`src/rtl/watch_time_editor.sv`:
```
`default_nettype none
// ============================================================================
//  Module   : watch_time_editor
//  Purpose  : Set-mode editor for the watch. Holds editable year/month/day/
//             hour/minute/second registers with per-field wrap limits and a
//             calendar-correct day range. Supports hold-to-repeat on inc/dec
//             and renders the 32-character LCD line by index. A commit hands
//             the edited time to the timekeeping core.
//  Ports    : clk, rst           - clock, synchronous active-high reset
//             btn_next/btn_prev  - debounced levels, cursor right/left
//             btn_inc/btn_dec    - debounced levels, field +/- (inc commits
//                                  at cursor 6)
//             load, cur_time     - pulse that copies cur_time into the editor
//             index, out         - LCD character position / registered ASCII
//             bin_time, en_time  - committed time and its one-cycle strobe
//  Revision : 1.0 - initial release
// ============================================================================
module watch_time_editor #(
  parameter int         BLINK_DIV    = 25_000_000,
  parameter int         REPEAT_DELAY = 12_500_000,
  parameter int         REPEAT_RATE  = 2_500_000,
  parameter logic [7:0] ARROW_CHAR   = 8'h7E
) (
  input  logic        clk,
  input  logic        rst,
  input  logic        btn_next,
  input  logic        btn_prev,
  input  logic        btn_inc,
  input  logic        btn_dec,
  input  logic        load,
  input  logic [47:0] cur_time,
  input  logic [4:0]  index,
  output logic [7:0]  out,
  output logic [47:0] bin_time,
  output logic        en_time
);

  localparam int         c_rep_w    = $clog2(REPEAT_DELAY + REPEAT_RATE + 1);
  localparam int         c_blk_w    = $clog2(BLINK_DIV + 1);
  localparam logic [2:0] c_cur_yr   = 3'd0;
  localparam logic [2:0] c_cur_mo   = 3'd1;
  localparam logic [2:0] c_cur_dy   = 3'd2;
  localparam logic [2:0] c_cur_hr   = 3'd3;
  localparam logic [2:0] c_cur_mi   = 3'd4;
  localparam logic [2:0] c_cur_se   = 3'd5;
  localparam logic [2:0] c_cur_cmt  = 3'd6;
  localparam logic [2:0] c_cur_none = 3'd7;

  // Days in month; every fourth year is leap within the 2000-2099 range.
  function automatic logic [7:0] dim(input logic [7:0] m, input logic [7:0] y);
    case (m)
      8'd4, 8'd6, 8'd9, 8'd11: return 8'd30;
      8'd2:                    return (y[1:0] == 2'b00) ? 8'd29 : 8'd28;
      default:                 return 8'd31;
    endcase
  endfunction

  function automatic logic [7:0] tens(input logic [7:0] v);
    return 8'h30 + (v / 8'd10);
  endfunction

  function automatic logic [7:0] ones(input logic [7:0] v);
    return 8'h30 + (v % 8'd10);
  endfunction

  logic [7:0] r_yr, r_mo, r_dy, r_hr, r_mi, r_se;
  logic [2:0] r_cursor;
  logic       r_blink;
  logic [c_blk_w-1:0] r_blk_cnt;
  logic [c_rep_w-1:0] r_rep_cnt;
  logic r_next_s, r_next_d, r_prev_s, r_prev_d;
  logic r_inc_s, r_inc_d, r_dec_s, r_dec_d, r_load_s;

  logic w_next_edge, w_prev_edge, w_inc_edge, w_dec_edge;
  logic w_inc_hold, w_dec_hold, w_hold, w_rep_fire, w_step_inc, w_step_dec;
  logic [c_rep_w-1:0] w_cnt_inc;
  logic [7:0] w_yr_n, w_mo_n, w_dy_t, w_dy_n, w_hr_n, w_mi_n, w_se_n;
  logic [7:0] w_dim_cur, w_dim_n, w_char;
  logic [2:0] w_cur_n, w_field;
  logic       w_commit;

  // Inputs pass through one register stage before edge detection, so an
  // edge sampled at one clock takes effect at the next.
  always_ff @(posedge clk) begin
    if (rst) begin
      {r_next_s, r_next_d, r_prev_s, r_prev_d} <= 4'b0;
      {r_inc_s, r_inc_d, r_dec_s, r_dec_d}     <= 4'b0;
      r_load_s                                 <= 1'b0;
    end else begin
      r_next_s <= btn_next;  r_next_d <= r_next_s;
      r_prev_s <= btn_prev;  r_prev_d <= r_prev_s;
      r_inc_s  <= btn_inc;   r_inc_d  <= r_inc_s;
      r_dec_s  <= btn_dec;   r_dec_d  <= r_dec_s;
      r_load_s <= load;
    end
  end

  assign w_next_edge = r_next_s & ~r_next_d;
  assign w_prev_edge = r_prev_s & ~r_prev_d;
  assign w_inc_edge  = r_inc_s & ~r_inc_d;
  assign w_dec_edge  = r_dec_s & ~r_dec_d;

  // A hold only counts after its edge cycle and only while it is the sole
  // button down; anything else restarts the repeat timing from zero.
  assign w_inc_hold = r_inc_s & r_inc_d & ~r_dec_s & ~r_next_s & ~r_prev_s;
  assign w_dec_hold = r_dec_s & r_dec_d & ~r_inc_s & ~r_next_s & ~r_prev_s;
  assign w_hold     = (w_inc_hold | w_dec_hold) & ~r_load_s & (r_cursor != c_cur_cmt);
  assign w_cnt_inc  = r_rep_cnt + 1'b1;
  // Steps fire at DELAY, DELAY+RATE, ... cycles after the edge; the counter
  // folds back to DELAY after each RATE period.
  assign w_rep_fire = w_hold & ((w_cnt_inc == c_rep_w'(REPEAT_DELAY)) ||
                                (w_cnt_inc == c_rep_w'(REPEAT_DELAY + REPEAT_RATE)));
  assign w_step_inc = w_inc_edge | (w_rep_fire & w_inc_hold);
  assign w_step_dec = w_dec_edge | (w_rep_fire & w_dec_hold);

  always_ff @(posedge clk) begin
    if (rst || !w_hold)
      r_rep_cnt <= '0;
    else if (w_cnt_inc == c_rep_w'(REPEAT_DELAY + REPEAT_RATE))
      r_rep_cnt <= c_rep_w'(REPEAT_DELAY);
    else
      r_rep_cnt <= w_cnt_inc;
  end

  assign w_dim_cur = dim(r_mo, r_yr);

  // Next-value computation for the edit registers, one action per cycle.
  always_comb begin
    w_yr_n   = r_yr;
    w_mo_n   = r_mo;
    w_dy_t   = r_dy;
    w_hr_n   = r_hr;
    w_mi_n   = r_mi;
    w_se_n   = r_se;
    w_cur_n  = r_cursor;
    w_commit = 1'b0;
    if (r_load_s) begin
      w_yr_n  = (cur_time[47:40] > 8'd99) ? 8'd0 : cur_time[47:40];
      w_mo_n  = (cur_time[39:32] == 8'd0 || cur_time[39:32] > 8'd12) ? 8'd1 : cur_time[39:32];
      w_dy_t  = (cur_time[31:24] == 8'd0 || cur_time[31:24] > 8'd31) ? 8'd1 : cur_time[31:24];
      w_hr_n  = (cur_time[23:16] > 8'd23) ? 8'd0 : cur_time[23:16];
      w_mi_n  = (cur_time[15:8]  > 8'd59) ? 8'd0 : cur_time[15:8];
      w_se_n  = (cur_time[7:0]   > 8'd59) ? 8'd0 : cur_time[7:0];
      w_cur_n = c_cur_yr;
    end else if (w_next_edge) begin
      if (r_cursor != c_cur_cmt) w_cur_n = r_cursor + 3'd1;
    end else if (w_prev_edge) begin
      if (r_cursor != c_cur_yr) w_cur_n = r_cursor - 3'd1;
    end else if (w_step_inc) begin
      case (r_cursor)
        c_cur_yr:  w_yr_n = (r_yr == 8'd99) ? 8'd0 : r_yr + 8'd1;
        c_cur_mo:  w_mo_n = (r_mo == 8'd12) ? 8'd1 : r_mo + 8'd1;
        c_cur_dy:  w_dy_t = (r_dy >= w_dim_cur) ? 8'd1 : r_dy + 8'd1;
        c_cur_hr:  w_hr_n = (r_hr == 8'd23) ? 8'd0 : r_hr + 8'd1;
        c_cur_mi:  w_mi_n = (r_mi == 8'd59) ? 8'd0 : r_mi + 8'd1;
        c_cur_se:  w_se_n = (r_se == 8'd59) ? 8'd0 : r_se + 8'd1;
        c_cur_cmt: w_commit = w_inc_edge;
        default:   ;
      endcase
    end else if (w_step_dec) begin
      case (r_cursor)
        c_cur_yr:  w_yr_n = (r_yr == 8'd0) ? 8'd99 : r_yr - 8'd1;
        c_cur_mo:  w_mo_n = (r_mo <= 8'd1) ? 8'd12 : r_mo - 8'd1;
        c_cur_dy:  w_dy_t = (r_dy <= 8'd1) ? w_dim_cur : r_dy - 8'd1;
        c_cur_hr:  w_hr_n = (r_hr == 8'd0) ? 8'd23 : r_hr - 8'd1;
        c_cur_mi:  w_mi_n = (r_mi == 8'd0) ? 8'd59 : r_mi - 8'd1;
        c_cur_se:  w_se_n = (r_se == 8'd0) ? 8'd59 : r_se - 8'd1;
        default:   ;
      endcase
    end
    // Clamping every cycle covers month, year and load changes in one place.
    w_dim_n = dim(w_mo_n, w_yr_n);
    w_dy_n  = (w_dy_t > w_dim_n) ? w_dim_n : w_dy_t;
  end

  always_ff @(posedge clk) begin
    if (rst) begin
      r_yr     <= 8'd0;
      r_mo     <= 8'd1;
      r_dy     <= 8'd1;
      r_hr     <= 8'd0;
      r_mi     <= 8'd0;
      r_se     <= 8'd0;
      r_cursor <= c_cur_yr;
      bin_time <= 48'd0;
      en_time  <= 1'b0;
    end else begin
      r_yr     <= w_yr_n;
      r_mo     <= w_mo_n;
      r_dy     <= w_dy_n;
      r_hr     <= w_hr_n;
      r_mi     <= w_mi_n;
      r_se     <= w_se_n;
      r_cursor <= w_cur_n;
      en_time  <= w_commit;
      if (w_commit) bin_time <= {r_yr, r_mo, r_dy, r_hr, r_mi, r_se};
    end
  end

  always_ff @(posedge clk) begin
    if (rst) begin
      r_blk_cnt <= '0;
      r_blink   <= 1'b0;
    end else if (r_blk_cnt == c_blk_w'(BLINK_DIV - 1)) begin
      r_blk_cnt <= '0;
      r_blink   <= ~r_blink;
    end else begin
      r_blk_cnt <= r_blk_cnt + 1'b1;
    end
  end

  // Character map; w_field tags which cursor position owns the character.
  always_comb begin
    w_char  = 8'h20;
    w_field = c_cur_none;
    case (index)
      5'd0:  w_char = "S";
      5'd1:  w_char = "E";
      5'd2:  w_char = "T";
      5'd5:  begin w_char = "2";        w_field = c_cur_yr;  end
      5'd6:  begin w_char = "0";        w_field = c_cur_yr;  end
      5'd7:  begin w_char = tens(r_yr); w_field = c_cur_yr;  end
      5'd8:  begin w_char = ones(r_yr); w_field = c_cur_yr;  end
      5'd9:  w_char = "Y";
      5'd10: begin w_char = tens(r_mo); w_field = c_cur_mo;  end
      5'd11: begin w_char = ones(r_mo); w_field = c_cur_mo;  end
      5'd12: w_char = "M";
      5'd13: begin w_char = tens(r_dy); w_field = c_cur_dy;  end
      5'd14: begin w_char = ones(r_dy); w_field = c_cur_dy;  end
      5'd15: w_char = "D";
      5'd16: w_char = "T";
      5'd17: w_char = "I";
      5'd18: w_char = "M";
      5'd19: w_char = "E";
      5'd21: begin w_char = tens(r_hr); w_field = c_cur_hr;  end
      5'd22: begin w_char = ones(r_hr); w_field = c_cur_hr;  end
      5'd23: w_char = "H";
      5'd24: begin w_char = tens(r_mi); w_field = c_cur_mi;  end
      5'd25: begin w_char = ones(r_mi); w_field = c_cur_mi;  end
      5'd26: w_char = "M";
      5'd27: begin w_char = tens(r_se); w_field = c_cur_se;  end
      5'd28: begin w_char = ones(r_se); w_field = c_cur_se;  end
      5'd29: w_char = "S";
      5'd31: begin w_char = ARROW_CHAR; w_field = c_cur_cmt; end
      default: ;
    endcase
    if (r_blink && (w_field == r_cursor)) w_char = 8'h20;
  end

  always_ff @(posedge clk) begin
    if (rst) out <= 8'h20;
    else     out <= w_char;
  end

endmodule
`default_nettype wire
```
`config.mk`:
```
export PLATFORM = asap7
export DESIGN_NAME = watch_time_editor
export DESIGN_NICKNAME = d
export VERILOG_FILES = /design/src/rtl/watch_time_editor.sv
export SDC_FILE = /design/constraint.sdc
export NUM_CORES = 1
export LEC_CHECK = 0
export BUFFER_PORTS_ARGS = -buffer_cell BUFx4_ASAP7_75t_R
export CORE_MARGIN = 2
export CORE_UTILIZATION = 48
export CORNER = TC
export CTS_CLUSTER_SIZE = 24
export DETAILED_ROUTE_END_ITERATION = 6
export PLACE_DENSITY = 0.66
export SLEW_MARGIN = 30
export SYNTH_ARGS = -nofsm -noshare
export SYNTH_HDL_FRONTEND = slang
export SYNTH_SLANG_ARGS = --single-unit
```
`constraint.sdc`:
```
# times in ps, capacitances in fF
create_clock -name clk -period 830 [get_ports clk]
set_input_delay 166 -clock clk [delete_from_list [all_inputs] [get_ports clk]]
set_output_delay 166 -clock clk [all_outputs]
set_load 5 [all_outputs]
```
==> results of run 1 <==
[worst max-delay path, stage by stage, from the launching register on]
cell and delay [ps]:
DFFHQNx1 68, OR5x1 89, OR3x2 72, OR3x1 50, AO221x1 36, OR5x1 63
AO211x2 45, NAND2x1 61, AO211x2 44, AO21x1 24, AND4x1 42, AND5x2 47
AND3x1 28, AOI211x1 12, OAI21x1 15
[path summary, 6_finish.rpt]
path                            depth (start not counted)  slack (ps)  endpoint
worst max-delay path                                   14         107   r_dy[0]
worst min-delay path                                    1          60  r_next_d
worst max register to register                         14         107   r_dy[0]
worst min register to register                          1          60  r_next_d
[cell type report]
| cell class | count | area share [%] |
|---|---|---|
| inverters | 176 | 3.58 |
| tie cells | 4 | 0.0812 |
| multi-input cells | 1308 | 63.2 |
| repair buffers | 123 | 6.01 |
| clock buffers | 24 | 2.28 |
| flip-flops and latches | 166 | 22.5 |
| well taps | 150 | 2.03 |
| clock inverters | 6 | 0.386 |
[power by group through the flow]
stage | combinational [mW] | clock, mW | sequential (mW)
2_1_floorplan | 0.149 | 0 | 0.257
3_3_place_gp | 0.154 | 0 | 0.272
3_5_place_dp | 0.155 | 0 | 0.272
4_1_cts | 0.155 | 0.226 | 0.264
5_1_grt | 0.163 | 0.234 | 0.264
6_report | 0.156 | 0.224 | 0.264
[state kept, by name (all words and copies together), names as in the netlist, 8 cells and up]
register	cells
bin_time	48
r_se	8
r_mi	8
r_rep_cnt	24
r_hr	8
r_mo	8
r_blk_cnt	25
r_yr	8
r_dy	8
[per-layer routing]
| layer | wire length (um) | track usage, % | share of wire (%) |
|---|---|---|---|
| M4 | 536 | 2.38 | 11 |
| M2 | 1910 | 23.3 | 38 |
| M3 | 2360 | 19.1 | 47 |
| M5 | 180 | 2.76 | 3.6 |
| M7 | 0 | 0 | 0 |
| M6 | 0 | 0 | 0 |
[layout by cell type (no fill, tap or decap), drive strengths merged, types with 10 or more instances in the layout]
cell type  Yosys  layout
AO32          36      36
DFFHQN       166     166
INV          176     181
AND2          86      86
AOI21         24      24
OAI21         34      34
OR5           17      17
NAND2        187     187
OA21          92      92
AO21         130     130
OR2           36      36
AND3         119     119
OR3          110     110
AND5          10      10
AOI211        10      10
NOR2          74      74
XNOR2         52      52
OR4           43      43
BUF          124     147
AO221         38      38
AND4          29      29
OA211        105     105
[metrics by stage]
step	hold WS, ps	cells	util (%)	instance area [sq um]	setup WS (ps)
4_1_cts	59.2	1956	52.0	215	112
5_1_grt	63.6	1957	52.1	216	86.9
3_3_place_gp	63.2	1924	50.6	209	128
3_5_place_dp	62.5	1926	50.6	209	120
6_report	59.7	1957	52.1	216	107
2_1_floorplan	56.3	1778	-	202	207
[cells by family (layout without fill, tap and decap cells)]
| kind of cell | after synthesis | in the layout | share of synthesized area (%) |
|---|---|---|---|
| buffers and inverters | 300 | 329 | 8.35 |
| AND/OR/NAND/NOR | 718 | 718 | 32.5 |
| AO/OA/AOI/OAI | 525 | 525 | 30.0 |
| flip-flops | 166 | 166 | 24.0 |
| XOR/XNOR | 61 | 61 | 4.86 |
| adder cells (fa/ha/maj) | 4 | 4 | 0.261 |
| other | 1 | 4 | 0.0217 |
==> flow_summary.yaml, run 1 <==
run_status:
  status: "completed"
critical_path:
  criticalPathCategory: "reg2reg"
  required_ps: 902
  startpoint_type: "flip-flop"
  cp_max_fo: 15
  cp-end-kind: "flip-flop"
  cp.arrival_ps: 796
  r2r-start: "r_rep_cnt[0]"
  cp-startpoint: "r_rep_cnt[0]"
sta:
  slew_violations: 0
  rsz0062_at_grt: "false"
  fmax_mhz: 1380
  period_share_pct: 87.1
  period_needed_ps: 723
  final_hold_viol_count: 0
  fin_tns_setup_ps: 0
  setup_viol: 0
  clock_skew_ps: 6.30
  worst-slew-pin-transition_ps: 188
  relSlewSlack_pct: 41.2
detailed_routing:
  wl_per_cell_um: 2.55
  drt_iter0_markers: 676
  routed_wirelength_mm: 4.99
  vias: 16779
  dr.pass1.iters: 5
  viasPerCell: 8.57
  ant_nets: 0
  route.detailed.drc: 0
clock_tree:
  clk_path_buf_depth: 2
  hold_buffers: 0
  cts_setup_buffers: 0
  cts_buffers: 17
  clock_sinks: 166
  cts_tree: "built"
  cts-root-buf: "BUFx4"
  clkTransAtPathRegs_ps: 17
  insertion_delay_ps: 91
  ctsResizeCount: 0
  htree_levels: 4
cells_and_area:
  n_fill_cell: 2254
  drive_gt1_share_pct: 31.7
  multi_input_area_sq_um: 136
  diodes: 0
  layout.nets: 1856
  seq_area_sq_um: 48.4
  synthToLayoutAreaGrowth_pct: 7.01
yosys:
  synthTopCellsByArea: "DFFHQNx1, NAND2x1, OA211x2, AO21x1, AND3x1"
  synth_area_per_cell_sq_um: 0.113
  ys_top_cells_by_count: "NAND2x1, INVx1, DFFHQNx1"
  synth_area_sq_um: 201
  ys_seq_elements: 166
  synth.top_cell.area_share_pct: 24.0
  post-synth-top-area-cell: "DFFHQNx1"
  synth_ff_type: "DFFHQNx1"
  yosysWarnings: 1
  synth_cells: 1775
  async_flop_share_pct: 0
  yosysMostFrequentCell: "NAND2x1"
  yosysUniqueCellTypes: 44
  synth_seq_area_share_pct: 24.0
global_routing:
  grt_start_max_net_pins: 72
  gr-total-overflow: 0
  grt_pass1_wl_mm: 7.65
  gr-usage-all-layers_pct: 9.78
  grt_pass1_vias: 14677
floorplan:
  ioPinCount: 117
  dieWidth_um: 24.5
  core-area_sq_um: 413
  rows: 75
  start_util_pct: 48.7
  die_y_um: 24.5
  die-area_sq_um: 599
power:
  ir_drop_v: 0.00127
  p_int_mw: 0.450
  p_comb_share_pct: 24.3
  power.total_mw: 0.644
  seq_power_share_pct: 41.0
  p_per_area_nw_per_um2: 2990
  p_clk_share_pct: 34.8
  switching_share_pct: 30.1
  leakage_nw: 209
  switchingPower_mw: 0.194
hold_path:
  worstHoldStart: "r_next_s"
  hold_class: "reg2reg"
placed_design:
  hpwl_mm: 3.69
  portBuffers: 115
  gp_congestion: 0.604
job:
  cap_violations: 0
(Power assumes the default switching activity.)
==> run 2: changes to the inputs <==
--- a/config.mk
+++ b/config.mk
@@ -12,6 +12,7 @@
 export CTS_CLUSTER_SIZE = 24
 export DETAILED_ROUTE_END_ITERATION = 6
 export PLACE_DENSITY = 0.66
+export REMOVE_ABC_BUFFERS = 1
 export SLEW_MARGIN = 30
 export SYNTH_ARGS = -nofsm -noshare
 export SYNTH_HDL_FRONTEND = slang
==> flow_summary.yaml, run 2 (synthesis results as in run 1) <==
global_routing:
  grtUsagem3_pct: 19.1
  grt-busiest-layer: "M2"
  use_m4_pct: 2.95
  grt_use_m2_pct: 23.4
  grt_pass1_vias: 14489
  gr-total-overflow: 0
  grt_start_max_net_pins: 59
  gr-usage-all-layers_pct: 9.81
  grt_pass1_wl_mm: 7.64
clock_tree:
  clkTransAtPathRegs_ps: 19
  htree_levels: 4
  ctsResizeCount: 0
  cts_buffers: 17
  hold_buffers: 0
  cts_setup_buffers: 0
  cts-root-buf: "BUFx4"
  clock_sinks: 166
  cts_tree: "built"
  insertion_delay_ps: 95
  clk_path_buf_depth: 2
cells_and_area:
  diodes: 0
  synthToLayoutAreaGrowth_pct: 7.40
  final_common_cell: "NAND2x1"
  final_core_util_pct: 52.3
  drive_gt1_share_pct: 31.8
  fin_area_sq_um: 216
  multi_input_area_sq_um: 136
  mostFrequentLayoutCells: "NAND2x1, INVx1, DFFHQNx1, AO21x1, AND3x1"
  top_regs: "bin_time x48, r_blk_cnt x25, r_rep_cnt x24"
  top_register: "bin_time"
  n_fill_cell: 2241
  largest_reg_flops: 48
  seq_area_sq_um: 48.4
  layout.nets: 1856
detailed_routing:
  wl_m2_mm: 1.94
  wl_m3_mm: 2.36
  routed_wirelength_mm: 4.98
  route.detailed.drc: 0
  wl_per_cell_um: 2.54
  drt_iter0_markers: 501
  dr_wl_m4_um: 556
  dr.pass1.iters: 6
  vias: 16928
  viasPerCell: 8.64
  ant_nets: 0
sta:
  relSlewSlack_pct: 44.3
  period_needed_ps: 740
  period_share_pct: 89.1
  whs_ps: 57.0
  fin_tns_setup_ps: 0
  setup_viol: 0
  rsz0062_at_grt: "false"
  worst-slew-pin-transition_ps: 178
  clock_skew_ps: 7.64
  final_hold_viol_count: 0
  slew_violations: 0
  fmax_mhz: 1350
critical_path:
  max_stage_delay_ps: 89
  cp-startpoint: "r_rep_cnt[0]"
  cp-end-kind: "flip-flop"
  cp_max_fo: 16
  cpMaxStageDelayCell: "OR5x1"
  startpoint_type: "flip-flop"
  worstPathCellList: "OR5x1, OR3x2, OR3x1, AO221x1, OR5x1, AO211x2, NAND2x1, AO211x2, AO21x1, AND4x1, AND5x2, AND3x1, AOI211x1, OAI21x1"
  cp_top_family: "simple AND/OR/NAND/NOR gates"
  required_ps: 907
  cp_num_buf_inv: 0
  criticalPathCategory: "reg2reg"
  r2r-start: "r_rep_cnt[0]"
  cp.arrival_ps: 817
placed_design:
  portBuffers: 115
  hpwl_mm: 3.71
  gp_congestion: 0.604
  dpl_cell_area_sq_um: 209
job:
  cap_violations: 0
hold_path:
  hold_class: "reg2reg"
  worstHoldStart: "r_inc_s"
floorplan:
  start_util_pct: 48.7
  die-area_sq_um: 599
  dieWidth_um: 24.5
  ioPinCount: 117
  core-area_sq_um: 413
  rows: 75
  die_y_um: 24.5
run_status:
  status: "completed"
power:
  p_per_area_nw_per_um2: 3060
  leakage_nw: 208
  ir_drop_v: 0.00141
[run 2: cell count changes in the layout (fill, tap and decap cells not counted), sizes merged]
| cell | before | now |
|---|---|---|
| CKINVDC | 1 | 4 |
| BUF | 147 | 145 |
| INV | 181 | 182 |
[run 2: worst reg2reg max path, delay by kind of cell (launching register included)]
| family | cells | stage delay, ps |
|---|---|---|
| AOI/OAI and AO/OA | 6 | 184 |
| and+or+nand+nor | 8 | 472 |
| DFF | 1 | 69 |
[run 2: final cells by class]
class / count / area share, %
Multi-Input combinational cell: 1308 / 62.9
Clock inverter: 10 / 0.890
Clock buffer: 22 / 2.29
Tie cell: 4 / 0.0809
Timing Repair Buffer: 123 / 5.83
Inverter: 176 / 3.57
Sequential cell: 166 / 22.4
Tap cell: 150 / 2.02
[run 2: through the flow]
step | power [mW] | std cells | worst slack, ps
2_1_floorplan | 0.394 | 1654 | 139
3_3_place_gp | 0.426 | 1925 | 105
3_5_place_dp | 0.427 | 1927 | 96.7
4_1_cts | 0.663 | 1959 | 97.1
5_1_grt | 0.679 | 1959 | 68.2
6_report | 0.661 | 1959 | 90.3
[run 2: path summary, 6_finish.rpt]
path         endpoint  slack, ps  cells after the start
max           r_dy[0]         90                     14
min           r_inc_d         57                      1
max reg2reg   r_dy[0]         90                     14
min reg2reg   r_inc_d         57                      1
[run 2: power by group]
group | switching [mW] | total (mW) | internal, mW
Clock | 0.106 | 0.241 | 0.135
Combinational | 0.0768 | 0.156 | 0.0793
Sequential | 0.0199 | 0.264 | 0.244
Total | 0.203 | 0.661 | 0.458
[run 2: routing by layer]
layer / vias up / share of wire [%]
M4: 138 / 11
M1: 6415 / -
M6: 0 / 0
M5: 0 / 2.5
M7: - / 0
M2: 9160 / 39
M3: 1215 / 47
==> run 3: changes to the inputs <==
--- a/config.mk
+++ b/config.mk
@@ -5,13 +5,13 @@
 export SDC_FILE = /design/constraint.sdc
 export NUM_CORES = 1
 export LEC_CHECK = 0
-export BUFFER_PORTS_ARGS = -buffer_cell BUFx4_ASAP7_75t_R
 export CORE_MARGIN = 2
 export CORE_UTILIZATION = 48
 export CORNER = TC
 export CTS_CLUSTER_SIZE = 24
 export DETAILED_ROUTE_END_ITERATION = 6
-export PLACE_DENSITY = 0.66
+export DONT_BUFFER_PORTS = 1
+export PLACE_DENSITY = 0.63
 export REMOVE_ABC_BUFFERS = 1
 export SLEW_MARGIN = 30
 export SYNTH_ARGS = -nofsm -noshare
==> flow_summary.yaml, run 3 (synthesis results as in run 1) <==
run_status:
  status: "completed"
detailed_routing:
  routed_wirelength_mm: 4.98
  dr.pass1.iters: 4
  wl_per_cell_um: 2.70
  drt_iter0_markers: 769
  ant_nets: 0
  vias: 16311
  route.detailed.drc: 0
  viasPerCell: 8.86
clock_tree:
  cts_setup_buffers: 0
  hold_buffers: 0
  clock_sinks: 166
  ctsResizeCount: 0
  cts-root-buf: "BUFx4"
  htree_levels: 4
  insertion_delay_ps: 95
  cts_tree: "built"
  cts_buffers: 17
  clkTransAtPathRegs_ps: 18
  clk_path_buf_depth: 2
global_routing:
  use_m4_pct: 3.37
  grtUsagem3_pct: 18.6
  grt_use_m2_pct: 22.9
  grt_start_max_net_pins: 59
  grt_pass1_vias: 13990
  gr-total-overflow: 0
  grt_pass1_wl_mm: 7.57
  gr-usage-all-layers_pct: 9.80
  grt-busiest-layer: "M2"
sta:
  period_share_pct: 89.4
  fin_tns_setup_ps: 0
  clock_skew_ps: 7.05
  final_hold_viol_count: 0
  slew_violations: 0
  period_needed_ps: 742
  worst-slew-pin-transition_ps: 205
  fmax_mhz: 1350
  rsz0062_at_grt: "false"
  setup_viol: 0
  relSlewSlack_pct: 36.1
  whs_ps: 60.7
placed_design:
  hpwl_mm: 3.66
  gp_congestion: 0.580
  portBuffers: 0
cells_and_area:
  largest_reg_flops: 48
  drive_gt1_share_pct: 27.1
  synthToLayoutAreaGrowth_pct: 1.17
  mostFrequentLayoutCells: "NAND2x1, INVx1, DFFHQNx1, AO21x1, AND3x1"
  seq_area_sq_um: 48.4
  final_common_cell: "NAND2x1"
  n_fill_cell: 2174
  diodes: 0
  top_register: "bin_time"
  multi_input_area_sq_um: 136
  layout.nets: 1739
  top_regs: "bin_time x48, r_blk_cnt x25, r_rep_cnt x24"
critical_path:
  criticalPathCategory: "reg2reg"
  required_ps: 904
  reg2reg_slack_ps: 88
  cp_max_fo: 16
  cp-startpoint: "r_rep_cnt[0]"
  cp-end-kind: "flip-flop"
  r2r-start: "r_rep_cnt[0]"
  cp.arrival_ps: 816
  startpoint_type: "flip-flop"
power:
  ir_drop_v: 0.00134
  p_per_area_nw_per_um2: 3180
  leakage_nw: 188
job:
  cap_violations: 0
floorplan:
  rows: 75
  die_y_um: 24.5
  die-area_sq_um: 599
  ioPinCount: 117
  start_util_pct: 48.7
  dieWidth_um: 24.5
  core-area_sq_um: 413
hold_path:
  hold_class: "reg2reg"
  worstHoldStart: "r_dec_s"
[run 3: layer usage]
| layer | part of all wire [%] | wire [um] |
|---|---|---|
| M5 | 3.7 | 184 |
| M7 | 0.16 | 8 |
| M2 | 38 | 1920 |
| M3 | 47 | 2330 |
| M4 | 11 | 540 |
| M6 | 0.020 | 1 |
[run 3: worst max-delay path, stage by stage, from the launching register on]
cell and delay [ps]:
DFFHQNx1 68, OR5x1 88, OR3x2 72, OR3x1 51
AO221x1 36, OR5x1 63, AO211x2 46, NAND2x1 72
AO211x2 48, AO21x1 23, AND4x1 42, AND5x2 48
AND3x1 29, AOI211x1 12, OAI21x1 15
[run 3: power by group]
part | switching [mW] | internal, mW
logic | 0.0709 | 0.0716
registers | 0.0199 | 0.244
clock network | 0.100 | 0.141
[run 3: final timing paths]
path,end,depth (start not counted)
setup / recovery,r_dy[0],14
hold / removal,r_dec_d,1
setup reg to reg,r_dy[0],14
hold reg to reg,r_dec_d,1
[run 3: final cells by class]
class,instances,share of cell area (%)
Clock buffer,25,2.63
Sequential cell,166,23.8
Tap cell,150,2.15
Clock inverter,7,0.494
Timing Repair Buffer,6,0.286
Tie cell,4,0.0859
Inverter,176,3.79
Multi-Input combinational cell,1308,66.8
[run 3: per-stage QoR]
stage	instances	worst slack (ps)	cell area (sq um)	total power, mW	util (%)
floorplan	1654	139	192	0.394	-
global placement	1810	111	197	0.413	47.8
detailed placement	1810	106	197	0.413	47.8
CTS	1842	98.4	204	0.650	49.3
global route	1842	73.4	204	0.666	49.3
finish	1842	88.3	204	0.648	49.3
